**src/rtl/axis_cmd_parser.sv**
```systemverilog
// rtl/axis_cmd_parser.sv - header-word command parser driving a downstream transfer engine
// Optional feature macro: CMD_CHECKSUM_EN (adds a fifth XOR checksum header word).
module axis_cmd_parser #(
  parameter int DATA_WIDTH     = 16,
  parameter int TIMEOUT_CYCLES = 65535
) (
  input  logic                  aclk,
  input  logic                  aresetn,
  input  logic [DATA_WIDTH-1:0] s_axis_tdata,
  input  logic                  s_axis_tvalid,
  output logic                  s_axis_tready,
  input  logic                  s_axis_tlast,
  output logic [7:0]            Instruction_code,
  output logic [4:0]            wr_bram_start,
  output logic [4:0]            wr_bram_end,
  output logic [15:0]           wr_addr_start,
  output logic [15:0]           wr_addr_count,
  output logic [2:0]            rd_bram_start,
  output logic [2:0]            rd_bram_end,
  output logic [15:0]           rd_addr_start,
  output logic [15:0]           rd_addr_count,
  output logic                  notification_mode,
  input  logic                  write_done,
  input  logic                  read_done,
  output logic                  busy,
  output logic                  cmd_error,
  output logic [15:0]           cmd_count
);

`ifdef CMD_CHECKSUM_EN
  localparam int N = 5;
`else
  localparam int N = 4;
`endif
  localparam int TW = $clog2(TIMEOUT_CYCLES + 1);

  typedef enum logic [2:0] {IDLE, HDR, CHECK, ISSUE, WAIT, DRAIN} state_t;

  state_t        state_q, state_d;
  logic [2:0]    idx;
  logic [7:0]    op_q;
  logic          notif_q;
  logic [4:0]    bs_q, be_q;
  logic [15:0]   as_q, ac_q;
  logic [TW-1:0] wait_cnt;
  logic          accept, last_idx, hdr_ok, done_match, set_err;
  logic          csum_ok;
  logic          unused_bits;

  // Reserved header bits carry no meaning for this block.
  assign unused_bits = ^{s_axis_tdata[7:1], s_axis_tdata[15:10]};

  assign accept     = s_axis_tvalid && s_axis_tready;
  assign last_idx   = (idx == 3'(N - 1));
  assign done_match = ((op_q == 8'h01) && write_done) || ((op_q == 8'h02) && read_done);
  assign hdr_ok     = ((op_q == 8'h01) || (op_q == 8'h02)) && (bs_q <= be_q) && csum_ok;

`ifdef CMD_CHECKSUM_EN
  // Running XOR over all header words; a correct w4 folds the total to zero.
  logic [15:0] csum_q;
  always_ff @(posedge aclk or negedge aresetn) begin
    if (!aresetn) begin
      csum_q <= '0;
    end else if (accept && state_q == IDLE) begin
      csum_q <= s_axis_tdata[15:0];
    end else if (accept && state_q == HDR) begin
      csum_q <= csum_q ^ s_axis_tdata[15:0];
    end
  end
  assign csum_ok = (csum_q == 16'h0000);
`else
  assign csum_ok = 1'b1;
`endif

  always_comb begin
    state_d          = state_q;
    set_err          = 1'b0;
    s_axis_tready    = 1'b0;
    busy             = 1'b1;
    Instruction_code = 8'h00;
    case (state_q)
      IDLE: begin
        s_axis_tready = 1'b1;
        busy          = 1'b0;
        if (accept) begin
          if (s_axis_tlast) set_err = 1'b1;
          else              state_d = HDR;
        end
      end
      HDR: begin
        s_axis_tready = 1'b1;
        if (accept) begin
          if (last_idx) begin
            if (s_axis_tlast) begin
              state_d = CHECK;
            end else begin
              set_err = 1'b1;
              state_d = DRAIN;
            end
          end else if (s_axis_tlast) begin
            set_err = 1'b1;
            state_d = IDLE;
          end
        end
      end
      CHECK: begin
        if (hdr_ok) begin
          state_d = ISSUE;
        end else begin
          set_err = 1'b1;
          state_d = IDLE;
        end
      end
      ISSUE: state_d = WAIT;
      WAIT: begin
        // Drop the code in the done cycle so the engine cannot relaunch.
        Instruction_code = done_match ? 8'h00 : op_q;
        if (done_match) begin
          state_d = IDLE;
        end else if (wait_cnt == TW'(TIMEOUT_CYCLES - 1)) begin
          set_err = 1'b1;
          state_d = IDLE;
        end
      end
      DRAIN: begin
        s_axis_tready = 1'b1;
        if (accept && s_axis_tlast) state_d = IDLE;
      end
      default: state_d = IDLE;
    endcase
  end

  always_ff @(posedge aclk or negedge aresetn) begin
    if (!aresetn) begin
      state_q           <= IDLE;
      idx               <= '0;
      op_q              <= '0;
      notif_q           <= 1'b0;
      bs_q              <= '0;
      be_q              <= '0;
      as_q              <= '0;
      ac_q              <= '0;
      wait_cnt          <= '0;
      cmd_error         <= 1'b0;
      cmd_count         <= '0;
      wr_bram_start     <= '0;
      wr_bram_end       <= '0;
      wr_addr_start     <= '0;
      wr_addr_count     <= '0;
      rd_bram_start     <= '0;
      rd_bram_end       <= '0;
      rd_addr_start     <= '0;
      rd_addr_count     <= '0;
      notification_mode <= 1'b0;
    end else begin
      state_q <= state_d;

      if (state_d != HDR) idx <= '0;
      else if (accept)    idx <= idx + 3'd1;

      if (accept && (state_q == IDLE || state_q == HDR)) begin
        case (idx)
          3'd0: begin
            op_q    <= s_axis_tdata[15:8];
            notif_q <= s_axis_tdata[0];
          end
          3'd1: begin
            bs_q <= s_axis_tdata[4:0];
            be_q <= s_axis_tdata[9:5];
          end
          3'd2:    as_q <= s_axis_tdata[15:0];
          3'd3:    ac_q <= s_axis_tdata[15:0];
          default: ;
        endcase
      end

      // A new header clears the flag, but an error on that same beat wins.
      if (accept && state_q == IDLE) cmd_error <= 1'b0;
      if (set_err)                   cmd_error <= 1'b1;

      if (state_q == ISSUE) begin
        if (op_q == 8'h01) begin
          wr_bram_start     <= bs_q;
          wr_bram_end       <= be_q;
          wr_addr_start     <= as_q;
          wr_addr_count     <= ac_q;
          notification_mode <= 1'b0;
        end else begin
          rd_bram_start     <= bs_q[2:0];
          rd_bram_end       <= be_q[2:0];
          rd_addr_start     <= as_q;
          rd_addr_count     <= ac_q;
          notification_mode <= notif_q;
        end
      end

      if (state_q == ISSUE)     wait_cnt <= '0;
      else if (state_q == WAIT) wait_cnt <= wait_cnt + TW'(1);

      if (state_q == WAIT && done_match) cmd_count <= cmd_count + 16'd1;
    end
  end

endmodule

```
**config.mk**
```make
export PLATFORM = ihp-sg13g2
export DESIGN_NAME = axis_cmd_parser
export DESIGN_NICKNAME = d
export VERILOG_FILES = /design/src/rtl/axis_cmd_parser.sv
export SDC_FILE = /design/constraint.sdc
export NUM_CORES = 1
export LEC_CHECK = 0
export ABC_CLOCK_PERIOD_IN_PS = 1100
export BUFFER_PORTS_ARGS = -buffer_cell sg13g2_buf_2
export CAP_MARGIN = 20
export CORE_AREA = 20 20 184 187
export DETAILED_ROUTE_END_ITERATION = 7
export DIE_AREA = 0 0 204 207
export GPL_TIMING_DRIVEN = 0
export MAX_ROUTING_LAYER = Metal4
export PLACE_DENSITY = 0.78
export RECOVER_POWER = 100
export SLEW_MARGIN = 10
export SYNTH_ARGS = -nofsm -noshare
export SYNTH_HDL_FRONTEND = slang
export SYNTH_SLANG_ARGS = --single-unit
```
**constraint.sdc**
```tcl
create_clock -name aclk -period 1.1 [get_ports aclk]
set_input_delay 0.165 -clock aclk [delete_from_list [all_inputs] [get_ports aclk]]
set_output_delay 0.165 -clock aclk [all_outputs]
set_load 0.03 [all_outputs]
```
**ihp-sg13g2_excerpts/config.mk**
```make
# Some lines of ihp-sg13g2/config.mk
# A value set with ?= is a default, which the design's own settings replace.
export DONT_USE_CELLS += \
sg13g2_lgcp_1 \
sg13g2_sighold \
sg13g2_slgcp_1 \
sg13g2_dfrbp_2
export IO_PLACER_V ?= Metal2
export IO_PLACER_H ?= Metal3
export CORE_MARGIN ?= 17.5
export PLACE_DENSITY ?= 0.65
export MIN_ROUTING_LAYER    ?= Metal2
export MAX_ROUTING_LAYER    ?= Metal5
```
**ihp-sg13g2_excerpts/tech.lef**
```lef
# Some lines of ihp-sg13g2/lef/sg13g2_tech.lef
LAYER Metal1
  TYPE ROUTING ;
  DIRECTION HORIZONTAL ;
  PITCH 0.42 ;
  WIDTH 0.16 ;
END Metal1
LAYER Metal2
  TYPE ROUTING ;
  DIRECTION VERTICAL ;
  PITCH 0.48 ;
  WIDTH 0.20 ;
END Metal2
LAYER Metal3
  TYPE ROUTING ;
  DIRECTION HORIZONTAL ;
  PITCH 0.42 ;
  WIDTH 0.20 ;
END Metal3
LAYER Metal4
  TYPE ROUTING ;
  DIRECTION VERTICAL ;
  PITCH 0.48 ;
  WIDTH 0.20 ;
END Metal4
LAYER Metal5
  TYPE ROUTING ;
  DIRECTION HORIZONTAL ;
  PITCH 0.42 ;
  WIDTH 0.20 ;
END Metal5
# Some lines of ihp-sg13g2/lef/sg13g2_stdcell.lef
SITE CoreSite
  CLASS CORE ;
  SIZE 0.48 BY 3.78 ;
END CoreSite
```
**ihp-sg13g2_excerpts/setRC.tcl**
```tcl
# Some lines of ihp-sg13g2/setRC.tcl
# Resistance in kohm and capacitance in pF, per um of wire. Final timing uses extracted values instead.
set_layer_rc -layer Metal2 -resistance 2.53519E-03 -capacitance 1.69121E-04
set_layer_rc -layer Metal3 -resistance 1.54329E-03 -capacitance 1.82832E-04
set_layer_rc -layer Metal4 -resistance 6.31424E-04 -capacitance 1.66454E-04
set_layer_rc -layer Metal5 -resistance 6.84051E-04 -capacitance 8.57431E-05
set_wire_rc -signal -resistance 2.07259E-03 -capacitance 1.73072E-04
set_wire_rc -clock -resistance 2.48603E-03 -capacitance 1.44812E-04
```
**ihp-sg13g2_excerpts/cells.lib**
```liberty
/* An excerpt, not the whole library; the values are those that the flow read. It holds, for a
   selection of cell families, the type with the most instances after synthesis (run 1). It also
   covers part of the worst setup path after layout (run 1). Some of that path's arcs have their
   delay table, with only the index points near the path's slews and loads. Of an arc's conditions,
   only those that set its delay on the path are kept. Further tables are examples, with their first
   few index points only. Everything else is left out. */
/* ihp-sg13g2/lib/sg13g2_stdcell_typ_1p20V_25C.lib */
library (sg13g2_stdcell_typ_1p20V_25C) {
  delay_model : table_lookup;
  capacitive_load_unit (1,pf);
  leakage_power_unit : "1pW";
  time_unit : "1ns";
  voltage_unit : "1V";
  input_threshold_pct_fall : 50;
  input_threshold_pct_rise : 50;
  nom_temperature : 25;
  nom_voltage : 1.2;
  output_threshold_pct_fall : 50;
  output_threshold_pct_rise : 50;
  slew_lower_threshold_pct_fall : 20;
  slew_lower_threshold_pct_rise : 20;
  slew_upper_threshold_pct_fall : 80;
  slew_upper_threshold_pct_rise : 80;
  operating_conditions (sg13g2_stdcell_typ_1p20V_25C) {
    process : 1;
    temperature : 25;
    voltage : 1.2;
  }
  power_lut_template (POWER_7x7ds1) {
    variable_1 : input_transition_time;
    variable_2 : total_output_net_capacitance;
  }
  lu_table_template (TIMING_DELAY_7x7ds1) {
    variable_1 : input_net_transition;
    variable_2 : total_output_net_capacitance;
  }
  power_lut_template (passive_POWER_7x1ds1) {
    variable_1 : input_transition_time;
  }
  cell (sg13g2_buf_8) {
    area : 23.5872;
    pin (X) {
      direction : "output";
      function : "A";
      timing () {
        related_pin : "A";
        timing_sense : positive_unate;
        timing_type : combinational;
        cell_fall (TIMING_DELAY_7x7ds1) {
          index_1 ("0.0186, 0.0966, 0.174");
          index_2 ("0.001, 0.1872, 0.312");
          values ( \
            "0.0630408, 0.128584, 0.164302", \
            "0.100198, 0.166951, 0.202729", \
            "0.124937, 0.193854, 0.229647" \
          );
        }
      }
    }
    pin (A) {
      direction : "input";
      capacitance : 0.00856578;
    }
  }
  cell (sg13g2_dfrbpq_1) {
    area : 48.9888;
    cell_leakage_power : 510.516;
    pin (Q) {
      direction : "output";
      function : "IQ";
    }
    pin (CLK) {
      direction : "input";
      capacitance : 0.00276968;
      internal_power () {
        rise_power (passive_POWER_7x1ds1) {
          index_1 ("0.0186, 0.0966, 0.174");
          values ( \
            "0.0110468, 0.0106605, 0.0106869" \
          );
        }
      }
    }
    pin (D) {
      direction : "input";
      capacitance : 0.00141962;
    }
    pin (RESET_B) {
      direction : "input";
      capacitance : 0.00508666;
    }
    ff (IQ,IQN) {
      clear : "RESET_B'";
      clocked_on : "CLK";
      next_state : "D";
    }
  }
  cell (sg13g2_dfrbpq_2) {
    area : 50.8032;
    pin (Q) {
      direction : "output";
      function : "IQ";
      timing () {
        related_pin : "CLK";
        timing_sense : non_unate;
        timing_type : rising_edge;
        cell_fall (TIMING_DELAY_7x7ds1) {
          index_1 ("0.0186, 0.0966");
          index_2 ("0.001, 0.0468");
          values ( \
            "0.166796, 0.229169", \
            "0.204373, 0.266674" \
          );
        }
      }
    }
    pin (CLK) {
      direction : "input";
      capacitance : 0.00277906;
    }
    pin (D) {
      direction : "input";
      capacitance : 0.00142328;
    }
    pin (RESET_B) {
      direction : "input";
      capacitance : 0.00513072;
    }
    ff (IQ,IQN) {
      clear : "RESET_B'";
      clocked_on : "CLK";
      next_state : "D";
    }
  }
  cell (sg13g2_mux2_1) {
    area : 18.144;
    cell_leakage_power : 246.339;
    pin (X) {
      direction : "output";
      function : "(!S*A0)+(S*A1)";
      timing () {
        related_pin : "S";
        timing_sense : negative_unate;
        timing_type : combinational;
        when : "(A0 * !A1)";
        cell_fall (TIMING_DELAY_7x7ds1) {
          index_1 ("0.0186, 0.0966");
          index_2 ("0.001, 0.0234");
          values ( \
            "0.138607, 0.204684", \
            "0.171992, 0.237997" \
          );
        }
      }
      internal_power () {
        related_pin : "S";
        rise_power (POWER_7x7ds1) {
          index_1 ("0.0186, 0.0966, 0.174");
          index_2 ("0.001, 0.0234");
          values ( \
            "0.00907677, 0.00945737", \
            "0.00898543, 0.00934673", \
            "0.00895423, 0.00924473" \
          );
        }
      }
    }
    pin (A0) {
      direction : "input";
      capacitance : 0.00278055;
    }
    pin (A1) {
      direction : "input";
      capacitance : 0.00288461;
    }
    pin (S) {
      direction : "input";
      capacitance : 0.00505031;
    }
  }
  cell (sg13g2_nand2_2) {
    area : 10.8864;
    pin (Y) {
      direction : "output";
      function : "!(A*B)";
      timing () {
        related_pin : "A";
        timing_sense : negative_unate;
        timing_type : combinational;
        cell_fall (TIMING_DELAY_7x7ds1) {
          index_1 ("0.0186, 0.0966, 0.174, 0.3294");
          index_2 ("0.001, 0.0468, 0.078");
          values ( \
            "0.027759, 0.128487, 0.194985", \
            "0.0486642, 0.169885, 0.237191", \
            "0.0604594, 0.205843, 0.277278", \
            "0.0763355, 0.262417, 0.345925" \
          );
        }
      }
    }
    pin (A) {
      direction : "input";
      capacitance : 0.00559162;
    }
    pin (B) {
      direction : "input";
      capacitance : 0.00571313;
    }
  }
  cell (sg13g2_nor2_1) {
    area : 7.2576;
    cell_leakage_power : 82.9235;
    pin (Y) {
      direction : "output";
      function : "!(A+B)";
    }
    pin (A) {
      direction : "input";
      capacitance : 0.00304068;
    }
    pin (B) {
      direction : "input";
      capacitance : 0.00291906;
    }
  }
  cell (sg13g2_nor3_2) {
    area : 16.3296;
    pin (Y) {
      direction : "output";
      function : "!(A+B+C)";
      timing () {
        related_pin : "C";
        timing_sense : negative_unate;
        timing_type : combinational;
        cell_rise (TIMING_DELAY_7x7ds1) {
          index_1 ("0.0186, 0.0966");
          index_2 ("0.001, 0.0468");
          values ( \
            "0.0462979, 0.253526", \
            "0.0695274, 0.282839" \
          );
        }
      }
    }
    pin (A) {
      direction : "input";
      capacitance : 0.00575969;
    }
    pin (B) {
      direction : "input";
      capacitance : 0.0057518;
    }
    pin (C) {
      direction : "input";
      capacitance : 0.00557185;
    }
  }
  cell (sg13g2_xnor2_1) {
    area : 14.5152;
    cell_leakage_power : 194.767;
    pin (Y) {
      direction : "output";
      function : "!(A^B)";
    }
    pin (A) {
      direction : "input";
      capacitance : 0.00562179;
    }
    pin (B) {
      direction : "input";
      capacitance : 0.00508831;
    }
  }
}
```
# ---- Yosys cells after proc, flatten, opt, wreduce, memory -nomap -nowiden
# Index checks and enable logic that the tools add are counted.
dict set report word_totals {
  ff_bits 171
  input_bits 22
  out_inout_bits 108
}
dict set report op_classes {
  reduce_logical 23
  n_addsub 3
  bitwise 1
  eq_ne 12
  mux 31
  n_lt_le_gt_ge 1
}
# cell n
set ops {}
lappend ops {{2-to-1 mux 3 bit} 11}
lappend ops {{adder 16 x 1 -> 16 bit, second input constant} 2}
lappend ops {{2-to-1 mux 16 bit} 2}
lappend ops {{case mux 3 bit (6 select lines)} 1}
lappend ops {{equality test 16 bit, second input constant} 1}
lappend ops {{2-to-1 mux 8 bit} 2}
lappend ops {{2-to-1 mux 1 bit} 13}
lappend ops {{equality test 3 x 2 -> 1 bit, second input constant} 4}
lappend ops {{AND reduction 2 bit} 6}
lappend ops {{equality test 8 x 1 -> 1 bit, second input constant} 1}
lappend ops {{equality test 8 x 2 -> 1 bit, second input constant} 1}
lappend ops {{logical AND 1 bit} 8}
lappend ops {{equality test 3 x 1 -> 1 bit, second input constant} 2}
lappend ops {{equality test 3 bit, second input constant} 2}
lappend ops {{logical NOT 3 bit} 2}
lappend ops {{nonzero test 2 bit} 3}
lappend ops {{less-or-equal comparator 5 bit} 1}
lappend ops {{case mux 1 bit (4 select lines)} 1}
lappend ops {{adder 3 x 1 -> 3 bit, second input constant} 1}
lappend ops {{logical OR 1 bit} 3}
lappend ops {{!= test 3 x 1 -> 1 bit, second input constant} 1}
lappend ops {{OR reduction 3 bit} 1}
lappend ops {{2-to-1 mux 2 bit} 1}
lappend ops {{NOT 1 bit} 1}

# ---- Logic depth before layout (Yosys ltp)
# Gate-level depths: netlist (run 1).
dict set report logic_depth {
  ltp_word 9
  mapped_depth 9
}

# ---- Worst setup path before layout (run 1)
# No wires, ideal clock.
dict set report synth_path {
  kind {register to register}
  startpoint {reg cmd_count[0]}
  endpoint {reg cmd_count[15]}
  stages_incl_launch_ff 7
  period_less_slack_ps 1262
  setup_ps 126
  slack_ps -162
  required_ps 974
  t_arrival_ps 1136
  path_cell_list {dfrbpq_1 > and3_1 > buf_2 > nand4_1 > nor4_2 > nand4_1 > xnor2_1}
}
dict set report synth_via {
  elab_chain_cells 1
}
# item line_no
set synth_lines {}
lappend synth_lines {{start: declaration} 27} ;# output logic [15:0] cmd_count
lappend synth_lines {{start signal: assignment} 200} ;# if (state_q == WAIT && done_match) cmd_count <= cmd_count + 16'd1;
lappend synth_lines {{adder 16 x 1 -> 16 bit} 200}
# No other way between the ends.
# A chain may end at the register's enable or synchronous reset.

# ---- Worst setup path after layout (run 1)
dict set report layout_path {
  startpoint {reg op_q[6]}
  endpoint {reg wr_addr_count[0]}
}
dict set report layout_via {
  elab_chain_cells 2
}
# item line_no
set layout_lines {}
lappend layout_lines {{start: declaration} 41} ;# logic [7:0] op_q;
lappend layout_lines {{start signal: assignment} 164} ;# op_q <= s_axis_tdata[15:8];
lappend layout_lines {{equality test 8 x 1 -> 1 bit} 182} ;# if (op_q == 8'h01) begin
lappend layout_lines {{AND reduction 2 bit (no line)} -}
lappend layout_lines {{end signal: assignment} 186} ;# wr_addr_count <= ac_q;
lappend layout_lines {{end: declaration} 17} ;# output logic [15:0] wr_addr_count,
# No other way between the ends.

# ---- Cells and area after synthesis (run 1), for the excerpt's cell types
# lib_cell n total_area_um2
set synth_cells_by_type {}
lappend synth_cells_by_type {dfrbpq_1 171 8377.1}
lappend synth_cells_by_type {mux2_1 125 2268.0}
lappend synth_cells_by_type {xnor2_1 26 377.4}
lappend synth_cells_by_type {nor2_1 21 152.4}
lappend synth_cells_by_type {buf_8 9 212.3}
lappend synth_cells_by_type {nor3_2 1 16.3}
lappend synth_cells_by_type {nand2_2 1 10.9}
lappend synth_cells_by_type {{other types (26)} 177 1730.9}
lappend synth_cells_by_type {total 531 13145.3}

# ---- Cell delays on the worst setup path of the routed design (run 1)
# Loads are pin plus wire capacitance. Wire resistance can move a delay away from a plain table lookup.
dict set report layout_launch {
  kind {register to register}
  launch_clk_at_ns 0.3646
}
# lib_cell arc edges wire_delay_in_ns in_slew_ns output_load_pF cell_delay_ns t_out_ns
set layout_arcs {}
lappend layout_arcs {dfrbpq_2 CLK->Q rise->fall 0.0000 0.0238 0.0105 0.1821 0.5467}
lappend layout_arcs {nor4_2 A->Y fall->rise 0.0001 0.0297 0.0100 0.1685 0.7154}
lappend layout_arcs {nand2_2 A->Y rise->fall 0.0001 0.1426 0.0272 0.1330 0.8484}
lappend layout_arcs {buf_8 A->X fall->fall 0.0005 0.1101 0.0106 0.1080 0.9569}
lappend layout_arcs {nor3_2 C->Y fall->rise 0.0001 0.0230 0.0103 0.0895 1.0465}
lappend layout_arcs {buf_8 A->X rise->rise 0.0001 0.1042 0.0822 0.1275 1.1741}
lappend layout_arcs {buf_16 A->X rise->rise 0.0015 0.0551 0.0481 0.0827 1.2583}
lappend layout_arcs {buf_16 A->X rise->rise 0.0008 0.0269 0.0521 0.0698 1.3288}
lappend layout_arcs {buf_16 A->X rise->rise 0.0011 0.0265 0.0798 0.0739 1.4038}
lappend layout_arcs {mux2_1 S->X rise->fall 0.0037 0.0333 0.0102 0.1720 1.5795}
dict set report layout_capture {
  t_arrival_ns 1.5797
  required_ns 1.3448
  slack_ns -0.2349
}

==> metrics, run 1 <==
Initial Util=0.494; GRT Overall Usage=0.130; Detail Route Antenna Nets=0; Remaining Overflow, GRT=0; via count=~5,300; Metal4 Usage GRT=0.00276; Mapped Cells=roughly 530; post-synth top area cell=dfrbpq_1; Final WS setup=-0.235 ns; initial antenna violation count=0; Sw Ratio=0.208; min-delay worst type=in -> reg; clock tree buffer depth=3; Top Ports=between 100 and 150; internal power=about 16 mW; FP Rows=43; Clock transition at path regs=~0.030 ns; DR WL/cell=36.0 um; diode count=0; Core ar.=about 27,000 sq um; synth top area cells=dfrbpq_1, mux2_1, xnor2_1; Comb pwr share=0.160; die height=just over 200 um; worst-skew pair later-pin latency=around 0.37 ns; Post-Syn Area=13,100 sq um; largest net degree at the start of global routing=17; setup_tns=-17.98 ns; Max-cap violations=0; Die X=a little over 200 um; clock root cell=buf_8; tapcell count=0; die area=around 42,000 sq um; sw power=between 4 and 5 mW; fin crit period=between 1 and 1.5 ns; cell with the most instances after synthesis=dfrbpq_1; post-synthesis sequential area ratio=0.637; slew margin rel.=0.890; Synth top area share=0.637; startpoint types=flop; H-Tree Depth=5; Power Density=1100 nW/um^2; gr busiest metal=Metal2; final WL=around 30,000 um; Max VDD drop=between 0.015 and 0.02 V; grt Metal3 use=0.137; failing checks=max-fanout violations, negative setup slack; layout cell share with drive strength beyond 1=0.338; total CTS buffers=between 40 and 50; Clk pwr share=0.311; final setup vio count=160; Vias/cell=~6.2; Detail Placement HPWL=20,400 um; Mean Syn Cell Area=approximately 25 sq um; DRC viols=0; max-fanout violation count=1; number of synthesized register bits=~170; top post-synthesis cells by count=dfrbpq_1, mux2_1, xnor2_1; DR iter-0 viols=approximately 220; clock sinks=171; distinct cell type count after synthesis=33; router iterations before antenna repair=4; Hold WS=0.0143 ns; worst endpoint required time=1.34 ns; Mapped Nets=553; fin nets=between 800 and 900; RSZ-0062 raised after global routing=true; Final period util=1.21; Ys Warns=1; vias in the first global route=about 5,600; run status=finished with violations; sequential power share=0.529; area grow syn2layout=42.5%; Post-synth top flop=dfrbpq_1; Final Hold Viols=0; worst-margin pin slew=approximately 0.28 ns; Setup Skew=around 0.0073 ns; Crit path arrival time=1.58 ns; Slew Limit Fails=0; Setup CP Type=reg -> reg; CTS tree=built; routability cong.=0.668; crit end category=flop; first-pass GRT wire length=between 40,000 and 50,000 um; CP Max Fanout=8; fmax=about 750 MHz; Leakage=701 nW; Metal2 Use GR=0.250; port bufs=~130
## cells in the final DEF, fill, tap and decap left out, drive strengths merged
cell / count
xor2: 8
nor4: 10
a21oi: 5
a22oi: 2
inv: 27
nor3: 13
xnor2: 26
or2: 1
nor2: 22
a21o: 3
nor2b: 4
dfrbpq: 171
and4: 3
buf: 332
nand3b: 3
nand2b: 8
o21ai: 17
nand3: 9
dlygate4sd3: 4
nand2: 20
and3: 3
and2: 18
or3: 1
nand4: 12
mux2: 126
## worst max-delay path, stage by stage, from the launching register on
cell	delay, ns
dfrbpq_2	0.18
nor4_2	0.17
nand2_2	0.13
buf_8	0.11
nor3_2	0.09
buf_8	0.13
buf_16	0.08
buf_16	0.07
buf_16	0.07
mux2_1	0.17
## metrics by stage
step	power, mW	util	setup slack [ns]	std cells	cell area [sq um]
2_1_floorplan	12.5	-	-0.0601	531	13200
6_report	20.6	0.704	-0.235	848	18700
4_1_cts	20.5	0.686	-0.232	833	18300
3_3_place_gp	13.3	0.540	-1.26	660	14400
5_1_grt	21.3	0.704	-0.312	848	18700
3_5_place_dp	13.4	0.552	-0.591	704	14700
## cell type report
| cell class | count | area, sq um |
|---|---|---|
| clock inverters | 11 | 59.9 |
| plain buffers | 23 | 541 |
| multi-input cells | 314 | 4500 |
| inverters | 16 | 92.5 |
| repair buffers | 264 | 3620 |
| fillers | 1046 | 7880 |
| flip-flops and latches | 171 | 8410 |
| clock buffers | 49 | 1500 |
## registers in the layout, indices dropped and copies added, names as in the netlist, 3 cells and up
signal         flops
ac_q              16
as_q              16
be_q               5
bs_q               5
cmd_count         16
idx                3
op_q               8
rd_addr_count     16
rd_addr_start     16
rd_bram_end        3
rd_bram_start      3
state_q            3
wait_cnt          16
wr_addr_count     16
wr_addr_start     16
wr_bram_end        5
wr_bram_start      5
## repair_timing
| action | CTS | global route |
|---|---|---|
| pin swaps | 40 | 40 |
| resized for setup | 170 | 67 |
| hold buffers | 2 | 2 |
| setup buffers | 75 | 31 |
| hold endpoints to repair | 2 | 2 |
| setup endpoints to repair | 173 | 194 |
| cloned | 0 | 0 |
## power groups by stage
stage	sequential, mW	clock (mW)	combinational (mW)
4_1_cts	10.9	6.40	3.17
3_5_place_dp	10.9	0	2.52
2_1_floorplan	11.0	0	1.48
6_report	10.9	6.41	3.30
5_1_grt	11.0	6.72	3.52
3_3_place_gp	10.9	0	2.39
## path summary, 6_finish.rpt
kind | startpoint | depth (start not counted) | to | slack, ns
worst min register to register | cmd_count[15] | 1 | cmd_count[15] | 0.29
worst min-delay path | s_axis_tlast | 3 | state_q[1] | 0.01
worst max-delay path | op_q[6] | 9 | wr_addr_count[0] | -0.23
min in group asynchronous | aresetn | 2 | wr_addr_start[14] | 0.23
max in group asynchronous | aresetn | 5 | as_q[0] | 0.01
worst max register to register | op_q[6] | 9 | wr_addr_count[0] | -0.23
## logic make-up (layout without fill, tap and decap cells)
group,Yosys count,count (layout),synth area share
buffers and inverters,46,363,0.0385
XOR/XNOR,34,34,0.0375
flip-flops,171,171,0.637
AO/OA/AOI/OAI,27,27,0.0197
AND/OR/NAND/NOR,127,127,0.0929
multiplexers,126,126,0.174
## metal layers
metal   wire [um]  up-vias
Metal4        995        0
Metal2      17000     2530
Metal5          0        -
Metal3      12500      139
Metal1          -     2618
(Power assumes the default switching activity.)
==> run 2, diff against run 1 <==
- CORE_AREA: 20 20 184 187 -> 25 25 189 192
- DIE_AREA: 0 0 204 207 -> 0 0 214 217
==> run 2 against run 1 <==
Against the previous run: the flow still finishes with violations (max-fanout violations, negative setup slack); core utilization fell by 0.25 points; design area fell by 0.65%; clock power barely moved; maximum frequency fell by 2.1%; wire length rose by 4.2%; sequential cell count did not move; clock-buffer cell count rose by 1; worst hold slack improved by 0.0024 ns; sequential share of layout area rose by 0.29 points; via count rose by 2.1%; largest cell class unchanged; highest routed layer unchanged.
==> metrics, run 2 (same netlist as run 1, synthesis figures left out) <==
Detail Route Antenna Nets=0 (unchanged); Power Density=1120 nW/um^2 (+1.4%); via count=5,396 (+2.1%); failing checks=max-fanout violations, negative setup slack; Vias/cell=6.29 (+0.87%); slew margin rel.=0.894 (+0.00460); Crit path arrival time=1.61 ns (+0.03 ns); commonest non-fill, non-tap cell in the layout=buf_1; H-Tree Depth=5 (unchanged); run status=finished with violations; initial antenna violation count=0 (unchanged); Leakage=700 nW (-0.13%); Final WS setup=-0.263 ns (-0.0281 ns); GRT Overall Usage=0.123 (-0.00761); Slew Limit Fails=0 (unchanged); commonest non-fill, non-tap cells in the layout=buf_1, dfrbpq_1, mux2_1; port bufs=129 (unchanged); first-pass GRT wire length=46,100 um (+4.1%); Final period util=1.24 (+0.0255); r2r endpoint=wr_addr_count[10]; Clock transition at path regs=0.03 ns (about the same); fmax=734 MHz (-2.1%); Worst Hold End=ac_q[10]; Initial Util=0.496 (+0.00145); Min-Delay Path Depth=2 (-1); die area=46,400 sq um (+10%); clock tree buffer depth=3 (unchanged); Setup Skew=0.00811 ns (+0.000766 ns); area of the multi-input gates=4500 sq um (about the same); Worst Reg2Reg Path Length in Cells=9 (unchanged); Remaining Overflow, GRT=0 (unchanged); Die X=214 um (+4.9%); min-delay worst type=in -> reg; CP Max Fanout=8 (unchanged); Max VDD drop=0.0172 V (-5.8%); routability cong.=0.674 (+0.88%); worst-skew pair later-pin latency=0.37 ns (about the same); tapcell count=0 (unchanged); largest net degree at the start of global routing=17 (unchanged); setup slack, reg-to-reg=-0.26 ns (-0.03 ns); clock root cell=buf_8; area grow syn2layout=41.5%; Core Util, Final=0.701 (-0.00251); DRC viols=0 (unchanged); max-fanout violation count=1 (unchanged); final WL=31,800 um (+4.2%); clock sinks=171 (unchanged); hold_sp=s_axis_tdata[10]; filler cell count=1,050 (+0.38%); DR WL/cell=37.1 um (+3.0%); Max-cap violations=0 (unchanged); diode count=0 (unchanged); startpoint types=flop; Setup CP Type=reg -> reg; die height=217 um (+4.8%); final setup vio count=184 (+15%); Core ar.=26,500 sq um (-0.29%); Final Hold Viols=0 (unchanged); Top Ports=130 (unchanged); Setup WS pre-CTS=-0.649 ns (-0.0576 ns); router iterations before antenna repair=4 (unchanged); layout cell share with drive strength beyond 1=0.275 (-0.0634); worst endpoint required time=1.35 ns (about the same); vias in the first global route=5,695 (+1.3%); CTS tree=built; total CTS buffers=49 (unchanged); Detail Placement HPWL=21,000 um (+3.0%); worst reg2reg startpoint=op_q[7]; fin nets=870 (+1.0%); FP Rows=43 (unchanged); worst-margin pin slew=0.265 ns (-0.0115 ns); fin crit period=1.36 ns (+0.0281 ns); Sequential Area=8410 sq um (unchanged); RSZ-0062 raised after global routing=true; DR iter-0 viols=300 (+35%); crit end category=flop
-- run 2: changes by cell type in the layout (fill, tap and decap cells not counted) --
cell | before | now
nor3_1 | 2 | 1
nor3_2 | 11 | 12
inv_2 | 0 | 1
dlygate4sd3_1 | 4 | 12
and2_1 | 13 | 16
buf_4 | 3 | 6
buf_2 | 85 | 41
inv_1 | 26 | 25
buf_16 | 44 | 41
buf_1 | 118 | 170
and2_2 | 5 | 2
buf_8 | 82 | 76
-- run 2: worst max-delay path by stage --
stage | from | to | depth (start not counted)
3_3_place_gp | aresetn | rd_bram_end[2] | 1
3_5_place_dp | state_q[2] | wr_addr_count[14] | 9
5_1_grt | op_q[7] | wr_addr_count[10] | 9
6_report | op_q[7] | wr_addr_count[10] | 9
4_1_cts | state_q[0] | Instruction_code[2] | 6
2_1_floorplan | cmd_count[1] | cmd_count[15] | 6
-- run 2: stage by stage --
step / setup TNS (ns) / hold WS [ns] / area (sq um) / cells / total power, mW
finish: -30.78 / 0.0167 / 18600 / 858 / 20.8
detailed placement: -79.71 / 0.277 / 14700 / 706 / 13.5
CTS: -18.76 / 0.00330 / 18400 / 835 / 20.5
global placement: -223.34 / 0.272 / 14400 / 660 / 13.3
global route: -44.37 / 0.00156 / 18600 / 858 / 21.4
floorplan: -0.0829 / 0.261 / 13200 / 531 / 12.5
-- run 2: repair_timing --
item | CTS | global route
setup endpoints to repair | 182 | 190
pin swaps | 30 | 37
resized for setup | 182 | 58
hold buffers | 9 | 3
hold endpoints to repair | 14 | 4
setup buffers | 63 | 35
-- run 2: layout make-up --
type,instances,share of cell area
clock buffer,50,0.0812
inverter,16,0.00507
timing repair buffer,271,0.186
buffer,25,0.0308
clock inverter,11,0.00322
multi-input combinational,314,0.242
sequential,171,0.452
-- run 2: critical path, cell delays in order (launching register included) --
cell	delay, ns
dfrbpq_2	0.19
nor4_2	0.17
nand2_2	0.11
buf_1	0.10
buf_2	0.08
nor3_2	0.11
buf_8	0.14
buf_16	0.08
buf_16	0.08
mux2_1	0.16
-- run 2: layer usage --
layer / wire length (um) / GRT usage / vias to the layer above / share of wire
Metal2: 17600 / 0.235 / 2621 / 0.55
Metal3: 13000 / 0.129 / 142 / 0.41
Metal1: - / - / 2633 / -
Metal5: 0 / - / - / 0
Metal4: 1170 / 0.00270 / 0 / 0.037
-- run 2: power by group --
part           switching, mW  internal [mW]
Combinational           1.61           1.79
Sequential             0.725           10.2
Clock                   2.07           4.35
Total                   4.40           16.4
